The PDK used here is IHP SG13G2 with a modified .lib file: the timing, capacitance and power values were changed, while the .lef, .gds and wire RC files are unchanged. All results below are for the modified .lib, and differ from what the original PDK gives.

$ cat config.mk
export PLATFORM = ihp-sg13g2
export DESIGN_NAME = gray_encoder_stream
export DESIGN_NICKNAME = d
export VERILOG_FILES = /design/src/rtl/gray_pkg.sv /design/src/rtl/gray_encoder_stream.sv
export SDC_FILE = /design/constraint.sdc
export NUM_CORES = 1
export LEC_CHECK = 0
export ABC_AREA = 1
export BUFFER_PORTS_ARGS = -buffer_cell sg13g2_buf_2
export CORE_AREA = 20 20 83 86
export CTS_CLUSTER_SIZE = 4
export DETAILED_ROUTE_END_ITERATION = 16
export DIE_AREA = 0 0 103 106
export GPL_TIMING_DRIVEN = 0
export LIB_FILES = /design/modified/sg13g2_stdcell_typ_1p20V_25C.lib
export PLACE_DENSITY = 0.63
export SLEW_MARGIN = 5
export SYNTH_ARGS = -nofsm -noshare
export SYNTH_HDL_FRONTEND = slang
export SYNTH_SLANG_ARGS = --single-unit
$ cat constraint.sdc
create_clock -name clk -period 1.1 [get_ports clk]
set_input_delay 0 -clock clk [delete_from_list [all_inputs] [get_ports clk]]
set_output_delay 0 -clock clk [all_outputs]
set_load 0.05 [all_outputs]
$ cat src/rtl/gray_pkg.sv
// rtl/gray_pkg.sv - shared Gray-code types and helper functions
package gray_pkg;

    localparam int MAXW = 16;

    typedef logic [MAXW-1:0] word_t;

    typedef enum logic {
        PASS  = 1'b0,
        COUNT = 1'b1
    } mode_e;

    // Narrower words are zero-extended into word_t, which leaves the result unchanged
    function automatic word_t bin2gray(input word_t b);
        return b ^ (b >> 1);
    endfunction

    function automatic word_t gray2bin(input word_t g);
        word_t b;
        b = '0;
        for (int i = 0; i < MAXW; i++) begin
            b[i] = ^(g >> i);
        end
        return b;
    endfunction

    function automatic logic is_onehot(input word_t v);
        return (v != '0) && ((v & (v - word_t'(1))) == '0);
    endfunction

endpackage

$ cat src/rtl/gray_encoder_stream.sv
// rtl/gray_encoder_stream.sv - binary-to-Gray encoder / Gray counter with registered valid/ready output
module gray_encoder_stream
    import gray_pkg::*;
#(
    parameter int W = 4
) (
    input  logic         clk,
    input  logic         rst,
    input  logic         mode,
    input  logic         in_valid,
    output logic         in_ready,
    input  logic [W-1:0] in_bin,
    input  logic         cnt_en,
    input  logic         cnt_dn,
    output logic         out_valid,
    input  logic         out_ready,
    output logic [W-1:0] out_gray,
    output logic [W-1:0] out_bin,
    output logic         out_single,
    output logic         wrap
);

    mode_e        cur_mode;
    logic         load_ok;
    logic         pass_load;
    logic         cnt_load;
    logic         load;
    logic [W-1:0] count;
    logic [W-1:0] next_count;
    logic [W-1:0] last_gray;
    logic [W-1:0] new_bin;
    logic [W-1:0] new_gray;
    logic         new_wrap;
    logic         new_single;

    assign cur_mode  = mode_e'(mode);
    // A single output register gives full throughput: reload whenever the word leaves or is absent
    assign load_ok   = !out_valid || out_ready;
    assign in_ready  = load_ok && (cur_mode == PASS);
    assign pass_load = in_valid && in_ready;
    assign cnt_load  = cnt_en && load_ok && (cur_mode == COUNT);
    assign load      = pass_load || cnt_load;

    // Select the word to load and compute the counter step and its wrap flag
    always_comb begin
        new_bin    = count;
        next_count = count;
        new_wrap   = 1'b0;
        if (cnt_load) begin
            if (cnt_dn) begin
                next_count = count - W'(1);
                new_wrap   = (count == '0);
            end else begin
                next_count = count + W'(1);
                new_wrap   = (count == '1);
            end
        end
        if (pass_load) begin
            new_bin = in_bin;
        end
        new_gray   = W'(bin2gray(MAXW'(new_bin)));
        new_single = is_onehot(MAXW'(new_gray ^ last_gray));
    end

    // Output register, counter and last-loaded Gray word; hold everything during a stall
    always_ff @(posedge clk or posedge rst) begin
        if (rst) begin
            out_valid  <= 1'b0;
            out_gray   <= '0;
            out_bin    <= '0;
            out_single <= 1'b0;
            wrap       <= 1'b0;
            count      <= '0;
            last_gray  <= '0;
        end else if (load) begin
            out_valid  <= 1'b1;
            out_gray   <= new_gray;
            out_bin    <= new_bin;
            out_single <= new_single;
            wrap       <= new_wrap;
            last_gray  <= new_gray;
            count      <= next_count;
        end else if (out_valid && out_ready) begin
            out_valid  <= 1'b0;
        end
    end

endmodule

$ cat ihp-sg13g2_excerpts/config.mk
# Some lines of ihp-sg13g2/config.mk
# A value set with ?= is a default, which the design's own settings replace.
export DONT_USE_CELLS += \
sg13g2_lgcp_1 \
sg13g2_sighold \
sg13g2_slgcp_1 \
sg13g2_dfrbp_2
export CORE_MARGIN ?= 17.5
export PLACE_DENSITY ?= 0.65
export MIN_ROUTING_LAYER    ?= Metal2
export MAX_ROUTING_LAYER    ?= Metal5
$ cat ihp-sg13g2_excerpts/tech.lef
# Some lines of ihp-sg13g2/lef/sg13g2_tech.lef
LAYER Metal1
  TYPE ROUTING ;
  DIRECTION HORIZONTAL ;
  PITCH 0.42 ;
  WIDTH 0.16 ;
END Metal1
LAYER Metal2
  TYPE ROUTING ;
  DIRECTION VERTICAL ;
  PITCH 0.48 ;
  WIDTH 0.20 ;
END Metal2
LAYER Metal3
  TYPE ROUTING ;
  DIRECTION HORIZONTAL ;
  PITCH 0.42 ;
  WIDTH 0.20 ;
END Metal3
LAYER Metal4
  TYPE ROUTING ;
  DIRECTION VERTICAL ;
  PITCH 0.48 ;
  WIDTH 0.20 ;
END Metal4
LAYER Metal5
  TYPE ROUTING ;
  DIRECTION HORIZONTAL ;
  PITCH 0.42 ;
  WIDTH 0.20 ;
END Metal5
# Some lines of ihp-sg13g2/lef/sg13g2_stdcell.lef
SITE CoreSite
  CLASS CORE ;
  SIZE 0.48 BY 3.78 ;
END CoreSite
$ cat ihp-sg13g2_excerpts/setRC.tcl
# Some lines of ihp-sg13g2/setRC.tcl
# Resistance in kohm and capacitance in pF, per um of wire. Final timing uses extracted values instead.
set_layer_rc -layer Metal2 -resistance 2.53519E-03 -capacitance 1.69121E-04
set_layer_rc -layer Metal3 -resistance 1.54329E-03 -capacitance 1.82832E-04
set_layer_rc -layer Metal4 -resistance 6.31424E-04 -capacitance 1.66454E-04
set_layer_rc -layer Metal5 -resistance 6.84051E-04 -capacitance 8.57431E-05
set_wire_rc -signal -resistance 2.07259E-03 -capacitance 1.73072E-04
set_wire_rc -clock -resistance 2.48603E-03 -capacitance 1.44812E-04
$ cat ihp-sg13g2_excerpts/modified/cells.lib
/* Modified .lib (not the original IHP SG13G2 values) */
/* Excerpt of the modified library that the flow read. Cells: for some kinds of gate, the type with
   the most instances after synthesis of the first run. Some cells of the worst setup path after
   layout of the first run are included. Some of that path's arcs have their delay table, with only
   the index points near the path's slews and loads. The other tables are samples, cut to their
   first index points. Everything else is left out. */
/* /design/modified/sg13g2_stdcell_typ_1p20V_25C.lib (modified) */
library (sg13g2_stdcell_typ_1p20V_25C) {
  delay_model : table_lookup;
  capacitive_load_unit (1,pf);
  leakage_power_unit : "1pW";
  time_unit : "1ns";
  voltage_unit : "1V";
  input_threshold_pct_fall : 50;
  input_threshold_pct_rise : 50;
  nom_voltage : 1.2;
  output_threshold_pct_fall : 50;
  output_threshold_pct_rise : 50;
  slew_lower_threshold_pct_fall : 20;
  slew_lower_threshold_pct_rise : 20;
  slew_upper_threshold_pct_fall : 80;
  slew_upper_threshold_pct_rise : 80;
  power_lut_template (POWER_7x7ds1) {
    variable_1 : input_transition_time;
    variable_2 : total_output_net_capacitance;
  }
  lu_table_template (TIMING_DELAY_7x7ds1) {
    variable_1 : input_net_transition;
    variable_2 : total_output_net_capacitance;
  }
  power_lut_template (passive_POWER_7x1ds1) {
    variable_1 : input_transition_time;
  }
  cell (sg13g2_a21oi_1) {
    area : 9.072;
    cell_leakage_power : 119.056;
    pin (Y) {
      direction : "output";
      function : "!((A1*A2)+B1)";
      timing () {
        related_pin : "A1";
        timing_sense : negative_unate;
        timing_type : combinational;
        cell_rise (TIMING_DELAY_7x7ds1) {
          index_1 ("0.0186, 0.0966, 0.174");
          index_2 ("0.001, 0.0234");
          values ( \
            "0.0436265, 0.166194", \
            "0.0675625, 0.196381", \
            "0.080665, 0.22176" \
          );
        }
      }
      internal_power () {
        related_pin : "B1";
        rise_power (POWER_7x7ds1) {
          index_1 ("0.0186, 0.0966, 0.174");
          index_2 ("0.001, 0.0234, 0.039");
          values ( \
            "0.00238116, 0.00285625, 0.00281243", \
            "0.00231805, 0.00259201, 0.00264301", \
            "0.00248156, 0.00251073, 0.00257391" \
          );
        }
      }
    }
    pin (A1) {
      direction : "input";
      capacitance : 0.0030742;
    }
    pin (A2) {
      direction : "input";
      capacitance : 0.00311048;
    }
    pin (B1) {
      direction : "input";
      capacitance : 0.00293586;
    }
  }
  cell (sg13g2_buf_1) {
    area : 7.2576;
    cell_leakage_power : 169.888;
    pin (X) {
      direction : "output";
      function : "A";
      timing () {
        related_pin : "A";
        timing_sense : positive_unate;
        timing_type : combinational;
        cell_rise (TIMING_DELAY_7x7ds1) {
          index_1 ("0.0186, 0.0966");
          index_2 ("0.001, 0.0234");
          values ( \
            "0.0730603, 0.169513", \
            "0.121972, 0.219365" \
          );
        }
      }
    }
    pin (A) {
      direction : "input";
      capacitance : 0.00205968;
    }
  }
  cell (sg13g2_dfrbpq_1) {
    area : 48.9888;
    cell_leakage_power : 581.988;
    pin (Q) {
      direction : "output";
      function : "IQ";
    }
    pin (CLK) {
      direction : "input";
      capacitance : 0.00207726;
      internal_power () {
        rise_power (passive_POWER_7x1ds1) {
          index_1 ("0.0186, 0.0966, 0.174");
          values ( \
            "0.00762229, 0.00735574, 0.00737396" \
          );
        }
      }
    }
    pin (D) {
      direction : "input";
      capacitance : 0.00106471;
    }
    pin (RESET_B) {
      direction : "input";
      capacitance : 0.00381499;
    }
    ff (IQ,IQN) {
      clear : "RESET_B'";
      clocked_on : "CLK";
      next_state : "D";
    }
  }
  cell (sg13g2_dfrbpq_2) {
    area : 50.8032;
    pin (Q) {
      direction : "output";
      function : "IQ";
      timing () {
        related_pin : "CLK";
        timing_sense : non_unate;
        timing_type : rising_edge;
        cell_fall (TIMING_DELAY_7x7ds1) {
          index_1 ("0.0186, 0.0966, 0.174");
          index_2 ("0.001, 0.0468");
          values ( \
            "0.140109, 0.192502", \
            "0.171673, 0.224006", \
            "0.192938, 0.245267" \
          );
        }
      }
    }
    pin (CLK) {
      direction : "input";
      capacitance : 0.00208429;
    }
    pin (D) {
      direction : "input";
      capacitance : 0.00106746;
    }
    pin (RESET_B) {
      direction : "input";
      capacitance : 0.00384804;
    }
    ff (IQ,IQN) {
      clear : "RESET_B'";
      clocked_on : "CLK";
      next_state : "D";
    }
  }
  cell (sg13g2_inv_1) {
    area : 5.4432;
    cell_leakage_power : 56.7029;
    pin (Y) {
      direction : "output";
      function : "!(A)";
      timing () {
        related_pin : "A";
        timing_sense : negative_unate;
        timing_type : combinational;
        cell_rise (TIMING_DELAY_7x7ds1) {
          index_1 ("0.0186, 0.0966, 0.174");
          index_2 ("0.001, 0.0234, 0.039");
          values ( \
            "0.0220042, 0.0908397, 0.137107", \
            "0.0426217, 0.136296, 0.184406", \
            "0.0529215, 0.172302, 0.226024" \
          );
        }
      }
    }
    pin (A) {
      direction : "input";
      capacitance : 0.00298215;
    }
  }
  cell (sg13g2_nand2_1) {
    area : 7.2576;
    cell_leakage_power : 112.931;
    pin (Y) {
      direction : "output";
      function : "!(A*B)";
      timing () {
        related_pin : "A";
        timing_sense : negative_unate;
        timing_type : combinational;
        cell_rise (TIMING_DELAY_7x7ds1) {
          index_1 ("0.0186, 0.0966, 0.174, 0.3294, 0.6408");
          index_2 ("0.001, 0.0234, 0.039");
          values ( \
            "0.0222636, 0.0851231, 0.127494", \
            "0.0428315, 0.126923, 0.170805", \
            "0.0530957, 0.160042, 0.209165", \
            "0.0659882, 0.211371, 0.273045", \
            "0.0806255, 0.285895, 0.369107" \
          );
        }
        cell_fall (TIMING_DELAY_7x7ds1) {
          index_1 ("0.0186, 0.0966");
          index_2 ("0.001, 0.0234, 0.039");
          values ( \
            "0.0295463, 0.121659, 0.184125", \
            "0.0518726, 0.162287, 0.225573" \
          );
        }
      }
    }
    pin (A) {
      direction : "input";
      capacitance : 0.00277049;
    }
    pin (B) {
      direction : "input";
      capacitance : 0.002859;
    }
  }
  cell (sg13g2_nand3_1) {
    area : 9.072;
    pin (Y) {
      direction : "output";
      function : "!(A*B*C)";
      timing () {
        related_pin : "A";
        timing_sense : negative_unate;
        timing_type : combinational;
        cell_fall (TIMING_DELAY_7x7ds1) {
          index_1 ("0.0186, 0.0966, 0.174");
          index_2 ("0.001, 0.0234");
          values ( \
            "0.043051, 0.176638", \
            "0.0680322, 0.212739", \
            "0.0839205, 0.247282" \
          );
        }
      }
    }
    pin (A) {
      direction : "input";
      capacitance : 0.00276458;
    }
    pin (B) {
      direction : "input";
      capacitance : 0.00288911;
    }
    pin (C) {
      direction : "input";
      capacitance : 0.00286;
    }
  }
  cell (sg13g2_nor2_1) {
    area : 7.2576;
    cell_leakage_power : 140.97;
    pin (Y) {
      direction : "output";
      function : "!(A+B)";
      timing () {
        related_pin : "A";
        timing_sense : negative_unate;
        timing_type : combinational;
        cell_rise (TIMING_DELAY_7x7ds1) {
          index_1 ("0.0186, 0.0966, 0.174");
          index_2 ("0.001, 0.0234, 0.039");
          values ( \
            "0.0453037, 0.18675, 0.283712", \
            "0.0708594, 0.220363, 0.317651", \
            "0.0847454, 0.249692, 0.34822" \
          );
        }
      }
    }
    pin (A) {
      direction : "input";
      capacitance : 0.00273661;
    }
    pin (B) {
      direction : "input";
      capacitance : 0.00262715;
    }
  }
  cell (sg13g2_o21ai_1) {
    area : 9.072;
    cell_leakage_power : 116.509;
    pin (Y) {
      direction : "output";
      function : "!((A1+A2)*B1)";
      timing () {
        related_pin : "A1";
        timing_sense : negative_unate;
        timing_type : combinational;
        cell_rise (TIMING_DELAY_7x7ds1) {
          index_1 ("0.0186, 0.0966, 0.174");
          index_2 ("0.001, 0.0234, 0.039");
          values ( \
            "0.090236, 0.301896, 0.446828", \
            "0.12872, 0.345643, 0.490957", \
            "0.153743, 0.383083, 0.528929" \
          );
        }
      }
    }
    pin (A1) {
      direction : "input";
      capacitance : 0.0034727;
    }
    pin (A2) {
      direction : "input";
      capacitance : 0.00344082;
    }
    pin (B1) {
      direction : "input";
      capacitance : 0.00330592;
    }
  }
  cell (sg13g2_xnor2_1) {
    area : 14.5152;
    cell_leakage_power : 292.15;
    pin (Y) {
      direction : "output";
      function : "!(A^B)";
      timing () {
        related_pin : "B";
        timing_sense : non_unate;
        timing_type : combinational;
        cell_rise (TIMING_DELAY_7x7ds1) {
          index_1 ("0.0186, 0.0966, 0.174");
          index_2 ("0.001, 0.0234");
          values ( \
            "0.0395976, 0.151376", \
            "0.0633688, 0.181627", \
            "0.0782772, 0.210417" \
          );
        }
      }
      internal_power () {
        related_pin : "B";
        rise_power (POWER_7x7ds1) {
          index_1 ("0.0186, 0.0966, 0.174");
          index_2 ("0.001, 0.0234");
          values ( \
            "0.00994333, 0.009902", \
            "0.00952184, 0.0097189", \
            "0.00952881, 0.00973633" \
          );
        }
      }
    }
    pin (A) {
      direction : "input";
      capacitance : 0.00590288;
    }
    pin (B) {
      direction : "input";
      capacitance : 0.00534273;
    }
  }
}
(results with the modified .lib)
Use of the excerpt's cells after synthesis of the first run
cells by type
  library cell     number  area of all instances (um^2)
  dfrbpq_1         14      685.8
  a21oi_1          13      117.9
  inv_1            13      70.8
  xnor2_1          11      159.7
  nand2_1          11      79.8
  nor2_1           10      72.6
  nand3_1          4       36.3
  o21ai_1          2       18.1
  buf_1            2       14.5
  other types (7)  17      205.0
  total            97      1460.6

Slew, load and delay along the final worst setup path of the first run
Extracted parasitics: loads include the wires, and delays are computed at the effective capacitance, not at the whole load.

start of the path
  path type = register to register
  launch clock arrival = 0.2511 ns

arc by arc
  library cell  pins      edges         wire delay to the input (ns)  input slew (ns)  fanout  load (pF)  arc delay (ns)
  dfrbpq_2      CLK -> Q  rise -> fall  0.0000                        0.0997           3       0.0101     0.1829
  nand2_2       A -> Y    fall -> rise  0.0000                        0.0246           4       0.0153     0.0422
  nand3_1       A -> Y    rise -> fall  0.0002                        0.0423           5       0.0221     0.1794
  nand2_1       A -> Y    fall -> rise  0.0001                        0.1963           1       0.0062     0.0809
  nand2_2       A -> Y    rise -> fall  0.0000                        0.0636           3       0.0186     0.0813
  xnor2_1       B -> Y    fall -> rise  0.0002                        0.0698           3       0.0179     0.1428
  xor2_1        A -> X    rise -> rise  0.0002                        0.1465           2       0.0088     0.1439
  nand3_1       A -> Y    rise -> fall  0.0001                        0.0886           1       0.0095     0.1201
  xnor2_1       B -> Y    fall -> rise  0.0002                        0.1047           1       0.0044     0.0831
  nand2_1       A -> Y    rise -> fall  0.0000                        0.0654           1       0.0040     0.0570
  nand2_1       A -> Y    fall -> rise  0.0000                        0.0418           1       0.0026     0.0334

at the end point
  arrival = 1.3990 ns
  data required time = 1.2641 ns
  slack = -0.1349 ns

(results with the modified .lib)
==> results_dict.tcl, run 1 <==
set metrics [dict create \
    gr-total-overflow 0 \
    path_class "flop to flop" \
    status "finished with violations" \
    cts-root-buf "buf_2" \
    io_pins 23 \
    regArea_sq_um 687.7 \
    clkSinkCount 14 \
    initial_core_util_pct 38.70 \
    syn_nets 108 \
    slew_headroom_pct 88.70 \
    wl_per_cell_um 19.19 \
    nWellTaps 0 \
    slowest_stage "dfrbpq_2" \
    vdd_drop_max_uv 5168 \
    crit_arrival_ns 1.40 \
    required_ns 1.26 \
    rsz0062_at_grt "yes" \
    drive_gt1_share_pct 26.24 \
    yosys-top-cells-area "dfrbpq_1 (47%), xnor2_1 (11%), a21oi_1 (8.1%)" \
    maxSlewViolCount 0 \
    cts_tree "built" \
    insertedDiodeCount 0 \
    max_stage_delay_ns 0.18 \
    drv_fanout 0 \
    path_cells "nand2_2 -> nand3_1 -> nand2_1 -> nand2_2 -> xnor2_1 -> xor2_1 -> nand3_1 -> xnor2_1 -> nand2_1 -> nand2_1" \
    drc 0 \
    num_vias 724 \
    multi_input_area_sq_um 691.3 \
    yosys_warnings 1 \
    grt_max_degree 9 \
    worstMarginPinSlew_ns 0.2833 \
    finalSetupViolations 1 \
    setup_ws_ns -0.1349 \
    fill_cells 235 \
    setup_tns_ns -0.1349 \
    coreArea_sq_um 3774 \
    vias_per_cell 5.135 \
    pre_cts_ws_ns -0.1144 \
    grt_pass1_vias 758 \
    numCtsBuffers 3 \
    crit_path_start_kind "flop" \
    clock_skew_ns 0.001756 \
    path_max_fanout 5 \
    io_buffer_count 22 \
    postSynthAreaPerCell_sq_um 15.06 \
    syn_area_sq_um 1461 \
    die_w_um 103 \
    ys_ff_latch 14 \
    nets 153 \
    track_usage_pct 3.699 \
    synth_cells 97 \
    die_y_um 106 \
    routed_wl_um 2706 \
    holdCritPathClass "input pin to flop" \
    rows 16 \
    end_kind "flop" \
    cts.path.max_buffers 2 \
    dieArea_sq_um 10920 \
    post-route-period-util_pct 112.3 \
    synth_top_area_cell "dfrbpq_1" \
    antenna_found_initial 0 \
    post-dp-hpwl_um 2155 \
    cap_violations 0 \
    power.density_nw_per_um2 1118 \
    max_freq_ghz 0.8098 \
    antenna_left 0 \
    h-tree-depth 1 \
    area_delta_synth_final_pct 26.58 \
    cp_common_cell "nand2_1" \
    netlist-cell-type-count 16 \
    grt_pass1_wl_um 4399 \
    period_needed_ns 1.235 \
    drt_iter0_drc 36 \
    synth_top_area_share_pct 46.96 \
    clk_latency_ns 0.25 \
    ys_seq_area_share_pct 46.96 \
    violations "negative setup slack" \
    clk_pin_slew_ns 0.10 \
    gp_congestion 0.4870 \
    hold_violations 0 \
    p_leak_uw 0.2246 \
    first_pass_iters 4 \
]
==> power breakdown <==
group | switching (uW) | internal, uW
Sequential | 99.1 | 660
Clock | 86.2 | 75.9
Combinational | 670 | 475
==> sequential cells by signal (all words and copies together), names as in the netlist <==
signal      flops
count           4
out_bin         3
out_gray        4
out_single      1
out_valid       1
wrap            1
==> critical path, delay by kind of cell (launching register included) <==
family / cells / cell delay (ns)
xor gates and xnor gates: 3 / 0.36
DFF: 1 / 0.18
and+or+nand+nor: 7 / 0.59
==> cells in the final DEF (no fill, tap or decap), drive strengths merged <==
| cell | Yosys | routed |
|---|---|---|
| a21o | 1 | 1 |
| a21oi | 13 | 13 |
| buf | 2 | 46 |
| dfrbpq | 14 | 14 |
| inv | 14 | 14 |
| nand2 | 16 | 16 |
| nand3 | 4 | 4 |
| nand3b | 2 | 2 |
| nand4 | 3 | 3 |
| nor2 | 10 | 10 |
| nor4 | 1 | 1 |
| o21ai | 2 | 2 |
| xnor2 | 11 | 11 |
| xor2 | 4 | 4 |
==> layout make-up <==
class / instances / share of cell area, %
Buffer: 2 / 0.8832
Clock buffer: 4 / 1.865
Inverter: 14 / 4.416
Multi-Input combinational cell: 67 / 37.39
Sequential cell: 14 / 37.19
Timing Repair Buffer: 40 / 18.25
==> Yosys cell counts <==
master     n
nand2_1   11
a21o_1     1
nand3_1    4
inv_1     13
buf_1      2
o21ai_1    2
a21oi_1   13
nand3b_1   2
dfrbpq_1  14
nor4_1     1
nand4_1    3
inv_4      1
nand2_2    5
xnor2_1   11
nor2_1    10
xor2_1     4
==> per-stage QoR <==
step                hold slack [ns]  cells  power [uW]  area [sq um]  utilization [%]
global route                0.04354    141        2236          1849            48.99
floorplan                   0.06686     97        1570          1468                -
CTS                         0.04569    134        2050          1787            47.36
detailed placement           0.2256    122        1834          1689            44.76
global placement             0.2285    119        1812          1667            44.18
finish                      0.05499    141        2066          1849            48.99
==> cell families (layout without fill, tap and decap cells) <==
family / count (synthesis) / count (layout) / synth area share (%)
AOI/OAI and AO/OA: 16 / 16 / 10.19
and+or+nand+nor: 36 / 36 / 21.37
xor gates and xnor gates: 15 / 15 / 14.91
buffers and inverters: 16 / 60 / 6.584
DFF: 14 / 14 / 46.96
==> repair_timing <==
item	in CTS	in global routing
pin swaps	6	8
endpoints found under the setup margin	6	5
hold buffers	0	0
resized for setup	2	3
setup buffers	9	9
==> routing by layer <==
layer / routed length, um / GRT usage [%] / share of wire [%] / up-vias
Metal1: - / - / - / 408
Metal2: 1592 / 9.793 / 59 / 312
Metal3: 1109 / 5.629 / 41 / 4
Metal4: 4 / 0 / 0.15 / 0
Metal5: 0 / 0 / 0 / -
==> worst paths after layout <==
check | start | to | slack, ns | depth (start not counted)
min | cnt_dn | count[1] | 0.05 | 4
max in group asynchronous | rst | out_bin[0] | 0.78 | 3
max | out_valid | out_single | -0.13 | 10
min in group asynchronous | rst | out_gray[3] | 0.22 | 3
min reg2reg | count[2] | count[2] | 0.25 | 1
max reg2reg | out_valid | out_single | -0.13 | 10
Note: power is estimated with default switching activity, not from simulation.
==> run 2, diff against run 1 <==
Clock period 1.1 ns to 1.01 ns, I/O delays scaled along.
(results with the modified .lib)
==> run 2 against run 1 <==
The run still ends with negative setup slack unresolved. Clock-buffer cell count did not move. Sequential share of layout area grew 0.41 points. Sequential power is 9.2% higher. Core utilization down 0.53 points.
==> results_dict.tcl, run 2 (synthesis results as in run 1) <==
set metrics [dict create \
    max_stage_delay_ns 0.18 \
    h-tree-depth 1 \
    vias_per_cell 5.139 \
    power.switching_uw 926.1 \
    setup_ws_ns -0.2018 \
    gr-total-overflow 0 \
    drc 0 \
    coreArea_sq_um 3774 \
    post-route-period-util_pct 120.0 \
    cts_tree "built" \
    drt_iter0_drc 27 \
    metal3_length_um 1106 \
    cts-root-buf "buf_2" \
    wl_per_cell_um 19.58 \
    die_w_um 103 \
    wl_metal2_um 1577 \
    largestRegisters "count (4), out_gray (4), out_bin (3)" \
    antenna_left 0 \
    path_cells "nand2_2 -> nand3_1 -> nand2_1 -> nand2_2 -> xnor2_1 -> buf_1 -> buf_1 -> buf_1 -> buf_1 -> a21oi_1" \
    dr_wl_metal4_um 0 \
    intPower_uw 1330 \
    area_delta_synth_final_pct 25.22 \
    io_pins 23 \
    pwr-share-comb_pct 55.5 \
    rows 16 \
    sequentialPowerShare_pct 36.7 \
    slew_headroom_pct 88.80 \
    hold_violations 0 \
    status "finished with violations" \
    numCtsBuffers 3 \
    path_max_fanout 5 \
    power.total_uw 2256 \
    insertedDiodeCount 0 \
    period_needed_ns 1.212 \
    clk_latency_ns 0.25 \
    gp_congestion 0.4870 \
    cts_hold_buf 0 \
    worstMarginPinSlew_ns 0.2808 \
    track_usage_pct 3.757 \
    slowest_stage "dfrbpq_2" \
    nets 149 \
    routed_wl_um 2683 \
    cp_common_cell "buf_1" \
    setup_tns_ns -0.3860 \
    power.density_nw_per_um2 1234 \
    drv_fanout 0 \
    grt_pass1_wl_um 4456 \
    vdd_drop_max_uv 9104 \
    clkPwrFrac_pct 7.8 \
    violations "negative setup slack" \
    final_cell_mix "buf_2 (28), inv_1 (13), buf_1 (13), dfrbpq_1 (13), a21oi_1 (12)" \
    nWellTaps 0 \
    pre_cts_ws_ns -0.2044 \
    p_sw_share_pct 41.05 \
    maxSlewViolCount 0 \
    dieArea_sq_um 10920 \
    io_buffer_count 22 \
    end_kind "flop" \
    finalSetupViolations 2 \
    drive_gt1_share_pct 27.74 \
    holdCritPathClass "input pin to flop" \
    die_y_um 106 \
    first_pass_iters 3 \
    p_leak_uw 0.2260 \
    num_vias 704 \
    crit_arrival_ns 1.38 \
    rsz0062_at_grt "yes" \
    max_freq_ghz 0.8252 \
    initial_core_util_pct 38.70 \
    post-dp-hpwl_um 2155 \
    crit_path_start_kind "flop" \
    clkSinkCount 14 \
    antenna_found_initial 0 \
    clock_skew_ns 0.001333 \
    path_class "flop to flop" \
    clk_pin_slew_ns 0.10 \
    cap_violations 0 \
    cts.path.max_buffers 2 \
    required_ns 1.18 \
    grt_pass1_vias 763 \
    layout_commonest_cell "buf_2" \
    grt_max_degree 9 \
]
-- run 2: repair_timing --
item                                    4_1_cts  5_1_grt
setup buffers                                10        2
gates cloned                                  0        0
endpoints found under the setup margin        6        5
pin swaps                                     7        3
resized for setup                             4        2
-- run 2: through the flow --
step           instance area [sq um]  hold slack (ns)  std cells  util (%)
3_3_place_gp                    1667           0.2285        119     44.18
2_1_floorplan                   1468          0.06686         97         -
4_1_cts                         1804          0.04569        135     47.79
3_5_place_dp                    1689           0.2256        122     44.76
5_1_grt                         1829          0.04127        137     48.46
6_report                        1829          0.05420        137     48.46
-- run 2: worst paths after layout --
kind / cells past startpoint / slack (ns) / startpoint / to
worst max-delay path: 10 / -0.20 / out_valid / out_gray[0]
worst min-delay path: 4 / 0.05 / cnt_dn / count[1]
worst max register to register: 10 / -0.20 / out_valid / out_gray[0]
worst min register to register: 1 / 0.25 / count[2] / count[2]
max in group asynchronous: 3 / 0.69 / rst / out_bin[0]
min in group asynchronous: 3 / 0.22 / rst / out_gray[3]
-- run 2: metal layers --
metal / GRT usage, % / part of all wire (%)
Metal2: 9.931 / 59
Metal5: 0 / 0
Metal3: 5.727 / 41
Metal4: 0 / 0
-- run 2: worst max-delay path: cells and delay by family, from the launching register on --
kind | cells | cell delay, ns
buf+inv | 4 | 0.44
simple gates | 4 | 0.36
flops | 1 | 0.18
xor+xnor | 1 | 0.10
compound gates | 1 | 0.05
-- run 2: power groups by stage --
stage / Clock [uW] / Sequential, uW / Combinational (uW)
floorplan: 0 / 1070 / 638
global placement: 0 / 842 / 1130
detailed placement: 0 / 847 / 1150
CTS: 184 / 831 / 1220
global route: 204 / 855 / 1380
finish: 176 / 829 / 1250
-- run 2: area by class of cell --
cell class | instances | area [sq um]
flip-flops and latches | 14 | 687.7
fillers | 236 | 1945
plain buffers | 2 | 16.33
multi-input cells | 67 | 687.7
repair buffers | 36 | 321.1
inverters | 14 | 81.65
clock buffers | 4 | 34.47
==> run 3, diff against run 2 <==
Settings changed: CTS_BUF_LIST set to sg13g2_buf_8.
(results with the modified .lib)
==> run 3 against run 2 <==
The flow still finishes with violations (negative setup slack). Clock-buffer cell count fell by 1. Critical path depth did not move. Final cell count fell by 2.2%. Final area rose by 1.1%. Sequential power rose by 1%. Clock skew barely moved. Clock power rose by 110%. Critical path type unchanged. Largest cell class unchanged. Largest power group unchanged.
==> results_dict.tcl, run 3 (synthesis results as in run 1) <==
set metrics [dict create \
    nets 146 \
    slowest_stage "dfrbpq_2" \
    crit_arrival_ns 1.30 \
    power.density_nw_per_um2 1319 \
    maxSlewViolCount 0 \
    grt_max_degree 9 \
    intPower_uw 1501 \
    grt_pass1_vias 755 \
    cp_common_cell "nand2_1" \
    critPathTopFamily "simple AND/OR/NAND/NOR gates" \
    antenna_left 0 \
    violations "negative setup slack" \
    track_usage_pct 3.709 \
    first_pass_iters 4 \
    drt_iter0_drc 23 \
    worstHoldPathCells 4 \
    crit_path_start_kind "flop" \
    clock_skew_ns 0.001349 \
    status "finished with violations" \
    gp_congestion 0.4870 \
    required_ns 1.10 \
    period_needed_ns 1.208 \
    io_buffer_count 22 \
    pwr-share-comb_pct 50.6 \
    largestRegisters "count (4), out_gray (4), out_bin (3)" \
    sequentialPowerShare_pct 34.3 \
    coreArea_sq_um 3774 \
    path_class "flop to flop" \
    top_usage_layer "Metal2" \
    final_cell_mix "buf_2 (25), inv_1 (14), dfrbpq_1 (13)" \
    power.switching_uw 937.9 \
    slew_headroom_pct 88.53 \
    p_leak_uw 0.2278 \
    drc 0 \
    use_metal3_pct 5.662 \
    post-route-period-util_pct 119.6 \
    post-dp-hpwl_um 2155 \
    finalSetupViolations 2 \
    cp.depth 10 \
    vdd_drop_max_uv 12710 \
    rsz0062_at_grt "yes" \
    die_w_um 103 \
    max_stage_delay_ns 0.16 \
    rr_worst_depth 10 \
    holdCritPathClass "input pin to flop" \
    end_kind "flop" \
    hold_violations 0 \
    grt_use_metal2_pct 9.793 \
    worstMarginPinSlew_ns 0.2875 \
    initial_core_util_pct 38.70 \
    max_freq_ghz 0.8281 \
    path_cells "nand2_2 -> nand3_1 -> nand2_1 -> nand2_2 -> xnor2_1 -> xor2_1 -> nand3_1 -> xnor2_1 -> nand2_1 -> nand2_1" \
    critPathBufInv 0 \
    layout_commonest_cell "buf_2" \
    clkPwrFrac_pct 15.1 \
    gr-total-overflow 0 \
    clk_latency_ns 0.19 \
    clkSinkCount 14 \
    nWellTaps 0 \
    path_max_fanout 5 \
    die_y_um 106 \
    routed_wl_um 2685 \
    antenna_found_initial 0 \
    setup_ws_ns -0.1976 \
    cts.path.max_buffers 2 \
    cts-root-buf "buf_8" \
    numCtsBuffers 3 \
    fill_cells 230 \
    drv_fanout 0 \
    num_vias 692 \
    use_metal4_pct 0 \
    insertedDiodeCount 0 \
    cap_violations 0 \
    wl_per_cell_um 20.04 \
    rows 16 \
    vias_per_cell 5.164 \
    cts_tree "built" \
    drive_gt1_share_pct 28.36 \
    clk_pin_slew_ns 0.04 \
    dieArea_sq_um 10920 \
    power.total_uw 2439 \
    pre_cts_ws_ns -0.2044 \
    h-tree-depth 1 \
    grt_pass1_wl_um 4406 \
    p_sw_share_pct 38.45 \
    io_pins 23 \
    area_delta_synth_final_pct 26.58 \
]
-- run 3: final timing paths --
| check | slack, ns | endpoint | startpoint |
|---|---|---|---|
| worst max-delay path | -0.20 | out_single | out_valid |
| worst min-delay path | 0.12 | out_bin[0] | in_bin[0] |
| worst max register to register | -0.20 | out_single | out_valid |
| worst min register to register | 0.23 | count[2] | count[2] |
| max in group asynchronous | 0.62 | out_valid | rst |
| min in group asynchronous | 0.29 | out_gray[3] | rst |
-- run 3: power by group through the flow --
stage          logic (uW)  registers, uW  clock network [uW]
6_report             1230            838                 368
5_1_grt              1360            863                 394
4_1_cts              1220            840                 378
3_5_place_dp         1150            847                   0
3_3_place_gp         1130            842                   0
2_1_floorplan         638           1070                   0
-- run 3: layer usage --
metal / part of all wire (%) / routed length, um / vias up
Metal1: - / - / 395
Metal2: 59 / 1574 / 297
Metal5: 0 / 0 / -
Metal4: 0 / 0 / 0
Metal3: 41 / 1110 / 0
-- run 3: final cells by class --
cell class | instances | area [sq um] | share of cell area, %
Buffer | 2 | 16.33 | 0.8832
Clock buffer | 3 | 70.76 | 3.827
Clock inverter | 1 | 5.443 | 0.2944
Inverter | 14 | 81.65 | 4.416
Multi-Input combinational cell | 67 | 687.7 | 37.19
Sequential cell | 14 | 687.7 | 37.19
Timing Repair Buffer | 33 | 299.4 | 16.19
-- run 3: worst min-delay path, cell delays in order --
cell      delay (ns)
buf_2           0.08
nand3b_1        0.08
nand2_2         0.06
a21oi_1         0.06
-- run 3: what timing repair did --
action,4_1_cts,5_1_grt
gates cloned,0,0
setup buffers,8,1
endpoints found under the setup margin,6,5
hold buffers,0,0
gates resized for setup,4,2
pin swaps,7,3
endpoints found under the hold margin,0,0
-- run 3: per-stage QoR --
stage / utilization (%) / TNS (ns) / std cells / hold slack, ns / cell area (sq um)
final: 48.99 / -0.2955 / 134 / 0.1235 / 1849
after global routing: 48.99 / -0.5974 / 134 / 0.1394 / 1849
after CTS: 48.51 / -0.2570 / 133 / 0.1186 / 1831
after detailed placement: 44.76 / -1.098 / 122 / 0.2256 / 1689
after global placement: 44.18 / -0.4917 / 119 / 0.2285 / 1667
after floorplan: - / -0.1834 / 97 / 0.06686 / 1468
